File: config.mk
export PLATFORM = ihp-sg13g2
export DESIGN_NAME = apps_torque_gate
export DESIGN_NICKNAME = d
export VERILOG_FILES = /design/src/rtl/apps_torque_gate.sv
export SDC_FILE = /design/constraint.sdc
export NUM_CORES = 1
export LEC_CHECK = 0
export ABC_AREA = 1
export CAP_MARGIN = 0
export CORE_AREA = 20 20 129 132
export CTS_BUF_LIST = sg13g2_buf_8
export DETAILED_ROUTE_END_ITERATION = 8
export DIE_AREA = 0 0 149 152
export DONT_BUFFER_PORTS = 1
export PLACE_DENSITY_LB_ADDON = 0.05
export REMOVE_ABC_BUFFERS = 1
export SLEW_MARGIN = 25
export SYNTH_ARGS = -nofsm -noshare
export SYNTH_HDL_FRONTEND = slang
export SYNTH_SLANG_ARGS = --single-unit
File: constraint.sdc
create_clock -name clk -period 6.25 [get_ports clk]
set_clock_uncertainty 0.1 [all_clocks]
set_input_delay 0.625 -clock clk [delete_from_list [all_inputs] [get_ports clk]]
set_output_delay 0.625 -clock clk [all_outputs]
set_load 0.02 [all_outputs]
File: src/rtl/apps_torque_gate.sv
`default_nettype none
// +--------------------------------------------------------------------------+
// | apps_torque_gate: APPS plausibility, brake-cut and torque gating FSM.     |
// | Rev 1.0                                                                   |
// +--------------------------------------------------------------------------+
module apps_torque_gate #(
   parameter logic [11:0] BRAKE_THRESHOLD = 12'd2,
   parameter logic [11:0] APPS_HIGH       = 12'd1024,
   parameter logic [11:0] APPS_LOW        = 12'd205,
   parameter logic [11:0] DEV_THRESHOLD   = 12'd410,
   parameter logic [11:0] OOR_LOW         = 12'd40,
   parameter logic [11:0] OOR_HIGH        = 12'd4055,
   parameter logic [15:0] IMPLAUS_CYCLES  = 16'd5000
) (
   input  logic        clk,
   input  logic        rst,
   input  logic        ready_to_drive,
   input  logic [11:0] bse,
   input  logic [11:0] apps1,
   input  logic [11:0] apps2,
   output logic [11:0] torque_cmd,
   output logic        torque_enable,
   output logic        brake_cut,
   output logic        apps_fault
);

   typedef enum logic [1:0] {
      IDLE       = 2'd0,
      DRIVE      = 2'd1,
      BRAKE_CUT  = 2'd2,
      APPS_FAULT = 2'd3
   } state_t;

   state_t      state_q, state_d;
   logic [15:0] imp_cnt_q, imp_cnt_d;
   logic [11:0] torque_cmd_q, torque_cmd_d;
   logic        torque_enable_q, torque_enable_d;
   logic        brake_cut_q, brake_cut_d;
   logic        apps_fault_q, apps_fault_d;

   logic [12:0] apps_sum;
   logic [11:0] pedal;
   logic [12:0] diff;
   logic [12:0] diff_mag;
   logic        out_of_range;
   logic        implausible;
   logic        imp_trip;
   logic        brake_on;

   // Average of both channels; the 13-bit sum cannot overflow.
   assign apps_sum = {1'b0, apps1} + {1'b0, apps2};
   assign pedal    = apps_sum[12:1];

   assign diff     = {1'b0, apps1} - {1'b0, apps2};
   assign diff_mag = diff[12] ? (13'd0 - diff) : diff;

   assign out_of_range = (apps1 < OOR_LOW) || (apps1 > OOR_HIGH) ||
                         (apps2 < OOR_LOW) || (apps2 > OOR_HIGH);
   assign implausible  = (diff_mag > {1'b0, DEV_THRESHOLD}) || out_of_range;
   assign imp_trip     = implausible && (imp_cnt_q == IMPLAUS_CYCLES);
   assign brake_on     = bse > BRAKE_THRESHOLD;

   always_comb begin
      state_d = state_q;

      if (!implausible) begin
         imp_cnt_d = 16'd0;
      end else if (imp_cnt_q == IMPLAUS_CYCLES) begin
         imp_cnt_d = imp_cnt_q;
      end else begin
         imp_cnt_d = imp_cnt_q + 16'd1;
      end

      case (state_q)
         IDLE: begin
            imp_cnt_d = 16'd0;
            if (ready_to_drive && (pedal < APPS_LOW) && !implausible) begin
               state_d = DRIVE;
            end
         end
         DRIVE: begin
            if (!ready_to_drive) begin
               state_d = IDLE;
            end else if (imp_trip) begin
               state_d = APPS_FAULT;
            end else if (brake_on && (pedal > APPS_HIGH)) begin
               state_d = BRAKE_CUT;
            end
         end
         BRAKE_CUT: begin
            if (!ready_to_drive) begin
               state_d = IDLE;
            end else if (imp_trip) begin
               state_d = APPS_FAULT;
            end else if (pedal < APPS_LOW) begin
               state_d = DRIVE;
            end
         end
         APPS_FAULT: begin
            if (!ready_to_drive) begin
               state_d = IDLE;
            end
         end
         default: state_d = IDLE;
      endcase

      // Outputs follow the next state so they settle with the state register.
      torque_enable_d = (state_d == DRIVE);
      torque_cmd_d    = (state_d == DRIVE) ? pedal : 12'd0;
      brake_cut_d     = (state_d == BRAKE_CUT);
      apps_fault_d    = (state_d == APPS_FAULT);
   end

   always_ff @(posedge clk or posedge rst) begin
      if (rst) begin
         state_q         <= IDLE;
         imp_cnt_q       <= 16'd0;
         torque_cmd_q    <= 12'd0;
         torque_enable_q <= 1'b0;
         brake_cut_q     <= 1'b0;
         apps_fault_q    <= 1'b0;
      end else begin
         state_q         <= state_d;
         imp_cnt_q       <= imp_cnt_d;
         torque_cmd_q    <= torque_cmd_d;
         torque_enable_q <= torque_enable_d;
         brake_cut_q     <= brake_cut_d;
         apps_fault_q    <= apps_fault_d;
      end
   end

   assign torque_cmd    = torque_cmd_q;
   assign torque_enable = torque_enable_q;
   assign brake_cut     = brake_cut_q;
   assign apps_fault    = apps_fault_q;

endmodule
`default_nettype wire

==> results of run 1 <==
-- worst max-delay path: stages --
cell and delay, ns:
xnor2_1 0.16, o21ai_1 0.17, nand2_1 0.08, o21ai_1 0.08
nand2b_1 0.09, o21ai_1 0.07, nand2_1 0.08, o21ai_1 0.07
nand2_1 0.07, o21ai_1 0.09, nand2_1 0.12, nand3_1 0.07
nand3_1 0.09, nand2_1 0.07, nand2_1 0.05, nand2b_1 0.04
nand2_1 0.10, nand3_1 0.08, nand2b_1 0.08, nand2_1 0.04
nand2_1 0.05, nand2_1 0.04, nand2_1 0.06, nor2b_2 0.08
buf_1 0.17, buf_1 0.21, nor3_2 0.06
-- kinds of logic (layout without fill, tap and decap cells) --
logic type,after synthesis,in the layout,synth area share [%]
AND/OR/NAND/NOR,227,227,43.5
buffers and inverters,65,90,8.49
flip-flops,33,33,34.9
XOR/XNOR,28,28,8.76
AO/OA/AOI/OAI,22,22,4.34
-- metrics by stage --
step / power (mW) / hold slack [ns]
after detailed placement: 0.378 / 0.173
after CTS: 0.550 / 0.182
after global routing: 0.572 / 0.198
final: 0.545 / 0.183
after floorplan: 0.360 / 0.156
after global placement: 0.379 / 0.172
-- layer usage --
layer / up-vias / wire length (um)
Metal5: - / 0
Metal4: 0 / 60
Metal3: 18 / 4690
Metal2: 1034 / 3960
Metal1: 1269 / -
-- cells in the final DEF, fill, tap and decap left out, drive strengths merged, types with 11 or more instances in the layout --
cell type | netlist | final
nand2 | 97 | 97
inv | 61 | 68
nor2 | 38 | 38
dfrbpq | 33 | 33
xnor2 | 24 | 24
nor4 | 24 | 24
nand3 | 22 | 22
buf | 4 | 22
nor3 | 17 | 17
o21ai | 11 | 11
-- layout make-up --
class / instances / area, um^2 / share of cell area, %
multi-input cells: 277 / 2630 / 53.4
flip-flops and latches: 33 / 1620 / 32.9
inverters: 61 / 332 / 6.75
clock buffers: 9 / 212 / 4.31
repair buffers: 13 / 94.3 / 1.92
clock inverters: 7 / 38.1 / 0.774
-- sequential cells by signal, summed over array words and instances, names as in the netlist --
name and flops:
state_q 2, brake_cut 1, torque_enable 1, torque_cmd 12, apps_fault 1, imp_cnt_q 16
-- report_power, final --
group          switching [mW]  total, mW  internal (mW)
Clock                  0.0607      0.170          0.109
Combinational          0.0556     0.0864         0.0308
Sequential            0.00105      0.289          0.288
-- worst paths after layout --
kind,start,end,slack [ns]
max in group asynchronous,rst,imp_cnt_q[13],4.94
min in group asynchronous,rst,apps_fault,0.62
worst min-delay path,imp_cnt_q[0],imp_cnt_q[0],0.18
worst min register to register,imp_cnt_q[0],imp_cnt_q[0],0.18
worst max-delay path,apps2[1],torque_cmd[5],3.20
worst max register to register,imp_cnt_q[0],imp_cnt_q[15],4.06
==> impl_metrics.ini, run 1 <==
[status]
outcome = completed

[setup_path]
crit_type = input port to flop
critPathRequiredTime_ns = 6.20
worst_setup_path_end_kind = flop
reg2reg_depth = 18
cp-start-kind = input port
cp_max_fo = 7
crit_arrival_ns = 3.00

[synthesis]
yosys.area.top_type = dfrbpq_1
synth_area_leaders = dfrbpq_1 35%, nand2_1 12%, xnor2_1 7.5%
syn_avg_cell_area_um2 = 12.4
yosys_warnings = 1
synth_top_area_share_pct = 34.9
synth-seq-cells = 33
synth_flop_cell = dfrbpq_1
syn_inst = 375
yosysMostFrequentCell = nand2_1
ys_types = 22
ys_seq_area_share_pct = 34.9
synthTopCellsByCount = 75 x nand2_1, 61 x inv_1, 37 x nor2_1
synthesis.area_um2 = 4640

[route]
avgViaCountPerCell = 5.80
firstDrtPassIters = 4
vias = 2321
drt_iter0_drc = 98
drt_wl_total_mm = 8.72
drc_errors = 0
drtAntennaViolNets = 0
avgRoutedWirePerCell_um = 21.8

[place]
numPortBuffers = 0
place_area_um2 = 4670
gp_congestion = 0.586
hpwlAfterDp_mm = 7.40
dpl.cell_count = 384
preCtsSetupSlack_ns = 3.02

[timing]
fmax_mhz = 328
fin_setup_tns_ns = 0
period_share_pct = 48.9
rsz0062_at_grt = no
slew_headroom_pct = 89.3
setup_slack_ns = 3.20
drv_fanout = 0
min_period_ns = 3.05
setup_violations = 0
slew_violations = 0
worst_pin_slew_ns = 0.267
finalHoldViolCount = 0

[floorplan]
tap_cells = 0
fp.dieArea_um2 = 22600
core_region_area_um2 = 11500
start_util_pct = 40.4
rows = 28
floorplan.die.width_um = 149
die_y_um = 152
num_io_pins = 54

[finish]
layout.nets = 434
utilization_pct = 42.9
antenna_cells = 0
n_fill_cell = 726
fin_cells = 400
fin_area_um2 = 4920
area_delta_synth_final_pct = 6.10
drive_above_1_share_pct = 10.5

[global_route]
grt_pass1_vias = 2456
grt_usage_pct = 5.52
antenna_found_initial = 0
grt_overflow_total = 0
busiest_layer = Metal2
use_metal2_pct = 11.5
grt_use_metal3_pct = 10.6
use_metal4_pct = 0
grt_pass1_wl_mm = 14.1
grt_max_degree = 9

[min_path]
hold_depth = 1
hp-class = flop to flop

[clock_tree]
ctsHoldBuffers = 0
cts_buffers = 9
path_clk_slew_ns = 0.03
clock-sinks = 33
cts-root-buf = buf_8
post_cts_resized = 0
cts.path.max_buffers = 2
h-tree-depth = 3
postCtsSetupRepairBufs = 0
cts_tree = done
clk_latency_ns = 0.17

[pwr]
total_leakage_power_nw = 427
p_per_area_nw_per_um2 = 111
peakVddDrop_mv = 1.43

[job]
drv_cap = 0
No activity file was read; power rests on OpenSTA's default activity.
==> run 2, diff against run 1 <==
Clock period 6.25 ns to 3.1 ns, I/O delays scaled along.
==> run 2 against run 1 <==
Against the previous run:
- hold slack got worse by 0.0018 ns
- count of clock-buffer cells in the layout unchanged
- critical path depth decreased by 1
- highest routed layer unchanged
- register-to-register slack got worse by 3.1 ns
- critical endpoint is now torque_cmd[1]
==> impl_metrics.ini, run 2 (same netlist as run 1, synthesis figures left out) <==
[status]
outcome = completed

[finish]
drive_above_1_share_pct = 10.8
utilization_pct = 43.0
n_fill_cell = 752
final_common_cell = nand2_1
final_cell_mix = 75 x nand2_1, 68 x inv_1, 37 x nor2_1
largest_reg_flops = 16
area_delta_synth_final_pct = 6.46
fin_cells = 400
layout.nets = 434
antenna_cells = 0
largest_register = imp_cnt_q
fin_area_um2 = 4940

[timing]
slew_headroom_pct = 88.4
finalHoldViolCount = 0
setup_slack_ns = 0.465
fin_setup_tns_ns = 0
worst_pin_slew_ns = 0.291
hold_ws_ns = 0.181
drv_fanout = 0
fmax_mhz = 379
period_share_pct = 85.0
slew_violations = 0
rsz0062_at_grt = no
min_period_ns = 2.64
setup_violations = 0

[pwr]
p_per_area_nw_per_um2 = 223
power.share.clock_pct = 31.3
power_mw = 1.10
p_switching_mw = 0.238
power_frac_comb_pct = 15.8
seqPwrFrac_pct = 52.9
peakVddDrop_mv = 2.84
total_leakage_power_nw = 420
netSwitchingFraction_pct = 21.6
p_int_mw = 0.862

[route]
drtAntennaViolNets = 0
avgRoutedWirePerCell_um = 21.6
firstDrtPassIters = 4
avgViaCountPerCell = 5.67
vias = 2266
drt_wl_total_mm = 8.66
drc_errors = 0
drt_iter0_drc = 77

[floorplan]
rows = 28
floorplan.die.width_um = 149
tap_cells = 0
core_region_area_um2 = 11500
num_io_pins = 54
start_util_pct = 40.4
fp.dieArea_um2 = 22600
die_y_um = 152

[setup_path]
rrSetupSlack_ns = 0.97
reg2reg_depth = 18
crit_type = input port to flop
critPathMaxStageDelay_ns = 0.19
cp_max_fo = 8
crit_arrival_ns = 2.58
timing.rr.start = imp_cnt_q[0]
r2r-end = imp_cnt_q[15]
cp-start-kind = input port
worst_setup_path_end_kind = flop
critPathRequiredTime_ns = 3.05
cp_common_cell = nand2_1
cpMaxStageDelayCell = nor2b_2

[clock_tree]
postCtsSetupRepairBufs = 0
ctsHoldBuffers = 0
cts.path.max_buffers = 2
path_clk_slew_ns = 0.03
cts_tree = done
h-tree-depth = 3
clk_latency_ns = 0.17
cts_buffers = 9
post_cts_resized = 0
cts-root-buf = buf_8
clock-sinks = 33

[global_route]
grt_max_degree = 9
grt_pass1_wl_mm = 14.2
antenna_found_initial = 0
grt_overflow_total = 0
grt_usage_pct = 5.53
grt_pass1_vias = 2427

[min_path]
hp-class = flop to flop
min_to = imp_cnt_q[0]
hold_path.startpoint = imp_cnt_q[0]
hold_depth = 1

[place]
place_area_um2 = 4690
hpwlAfterDp_mm = 7.36
preCtsSetupSlack_ns = 0.266
gp_congestion = 0.588
numPortBuffers = 0
dpl.cell_count = 384

[job]
drv_cap = 0
[run 2: cell count changes in the layout (fill, tap and decap cells not counted)]
cell	change
buf_1	-1
buf_8	+1
[run 2: critical path: cells and delay by family]
family	cells	cell delay [ns]
AND/OR/NAND/NOR	19	1.49
AO/OA/AOI/OAI	5	0.48
XOR/XNOR	1	0.17
buffers and inverters	1	0.15
[run 2: routing by layer]
metal / up-vias / track usage, % / wire [um]
Metal5: - / 0 / 0
Metal4: 0 / 0 / 30
Metal3: 10 / 10.6 / 4660
Metal2: 989 / 11.5 / 3970
Metal1: 1267 / - / -
[run 2: final cells by class]
type	instances	area [um^2]	area share, %
multi-input combinational	277	2630	53.2
sequential	33	1620	32.7
inverter	61	332	6.73
clock buffer	9	212	4.30
timing repair buffer	13	111	2.24
clock inverter	7	38.1	0.772
[run 2: worst max path at each step]
stage | startpoint | end | depth (start not counted)
3_3_place_gp | apps2[1] | torque_cmd[1] | 26
6_report | apps2[1] | torque_cmd[1] | 26
3_5_place_dp | apps2[1] | torque_cmd[1] | 26
2_1_floorplan | apps2[1] | brake_cut | 31
4_1_cts | apps2[1] | torque_cmd[1] | 26
5_1_grt | apps2[1] | torque_cmd[0] | 26
[run 2: power groups by stage]
stage | clock, mW | combinational, mW | sequential, mW
finish | 0.344 | 0.174 | 0.582
global route | 0.377 | 0.199 | 0.582
CTS | 0.352 | 0.176 | 0.582
detailed placement | 0 | 0.175 | 0.587
global placement | 0 | 0.175 | 0.587
floorplan | 0 | 0.139 | 0.587
==> run 3, diff against run 2 <==
Clock period 3.1 ns to 2.6 ns, I/O delays scaled along.
==> run 3 against run 2 <==
Against the previous run:
- critical path depth grew 5
- first-iteration DRC count is 88% higher
- flip-flop and latch count unchanged
- via count up 4.6%
- routed wire length rose by 1.2%
- hold slack got worse by 0.0019 ns
- count of clock-buffer cells in the layout is the same
- register-to-register slack got worse by 0.53 ns
- non-clock buffer count grew 17
- die area is the same
- clock power is 20% higher
==> impl_metrics.ini, run 3 (same netlist as run 1, synthesis figures left out) <==
[status]
outcome = completed

[setup_path]
critPathMaxStageDelay_ns = 0.15
cp_common_cell = nand2_2
worst_setup_path_end_kind = flop
rrSetupSlack_ns = 0.44
cp-start-kind = input port
cpMaxStageDelayCell = nand3_1
reg2reg_depth = 18
critPathRequiredTime_ns = 2.55
crit_arrival_ns = 2.32
cp_max_fo = 5
crit_type = input port to flop

[clock_tree]
path_clk_slew_ns = 0.03
ctsHoldBuffers = 0
cts_tree = done
clk_latency_ns = 0.17
h-tree-depth = 3
clock-sinks = 33
cts.path.max_buffers = 2
cts_buffers = 9
cts-root-buf = buf_8

[finish]
drive_above_1_share_pct = 12.9
final_cell_mix = 70 x nand2_1, 68 x inv_1, 37 x nor2_1
layout.nets = 451
final_common_cell = nand2_1
utilization_pct = 44.7
fin_area_um2 = 5130
largest_reg_flops = 16
largest_register = imp_cnt_q
area_delta_synth_final_pct = 10.6
antenna_cells = 0

[pwr]
p_per_area_nw_per_um2 = 260
power_mw = 1.33
total_leakage_power_nw = 411
peakVddDrop_mv = 3.58

[route]
avgRoutedWirePerCell_um = 21.0
firstDrtPassIters = 4
vias = 2371
drtAntennaViolNets = 0
drt_iter0_drc = 145
drc_errors = 0
drt_wl_total_mm = 8.76
avgViaCountPerCell = 5.69

[global_route]
grt_overflow_total = 0
grt_usage_pct = 5.58
grt_pass1_vias = 2600
antenna_found_initial = 0
grt_max_degree = 9
grt_pass1_wl_mm = 14.6

[timing]
period_share_pct = 91.2
setup_violations = 0
slew_violations = 0
worst_pin_slew_ns = 0.319
finalHoldViolCount = 0
min_period_ns = 2.37
drv_fanout = 0
fmax_mhz = 422
slew_headroom_pct = 87.3
fin_setup_tns_ns = 0

[min_path]
hp-class = flop to flop
hold_depth = 1

[floorplan]
rows = 28
start_util_pct = 40.4
fp.dieArea_um2 = 22600
tap_cells = 0
floorplan.die.width_um = 149
die_y_um = 152
core_region_area_um2 = 11500
num_io_pins = 54

[place]
hpwlAfterDp_mm = 7.38
place_area_um2 = 4720
gp_congestion = 0.587
numPortBuffers = 0

[job]
drv_cap = 0
## run 3: final timing paths
kind                              start       endpoint
max in group asynchronous           rst  imp_cnt_q[13]
hold reg to reg            imp_cnt_q[0]   imp_cnt_q[0]
min in group asynchronous           rst  torque_enable
hold / removal             imp_cnt_q[0]   imp_cnt_q[0]
setup / recovery               apps1[1]  torque_cmd[2]
setup reg to reg           imp_cnt_q[0]  imp_cnt_q[15]
## run 3: final cells by class
cell class,instances,area (um^2)
clock buffers,9,212
multi-input cells,277,2660
flip-flops and latches,33,1620
inverters,61,332
repair buffers,30,270
fillers,745,6350
clock inverters,7,38.1
## run 3: layer usage
| layer | GRT usage [%] | routed length [um] | vias to the layer above | part of all wire (%) |
|---|---|---|---|---|
| Metal5 | 0 | 0 | - | 0 |
| Metal4 | 0 | 97 | 0 | 1.1 |
| Metal3 | 10.7 | 4710 | 20 | 54 |
| Metal2 | 11.7 | 3950 | 1047 | 45 |
| Metal1 | - | - | 1304 | - |
## run 3: power breakdown
group / total (mW) / internal (mW) / switching, mW
clock: 0.413 / 0.262 / 0.151
sequential: 0.694 / 0.692 / 0.00249
combinational: 0.224 / 0.0849 / 0.139
## run 3: stage by stage
step	instances	hold WS (ns)	setup WS (ns)
5_1_grt	417	0.196	-0.0275
3_5_place_dp	390	0.171	0.0246
2_1_floorplan	371	0.156	0.156
6_report	417	0.180	0.228
4_1_cts	406	0.181	0.201
3_3_place_gp	390	0.170	0.0511
## run 3: critical path, delay by kind of cell
family | cells | cell delay [ns]
XOR/XNOR | 2 | 0.24
AND/OR/NAND/NOR | 27 | 1.69
buffers and inverters | 2 | 0.15
## run 3: what timing repair did
| item | CTS | global route |
|---|---|---|
| setup buffers | 0 | 11 |
| setup endpoints to repair | 0 | 14 |
| gates resized for setup | 0 | 14 |
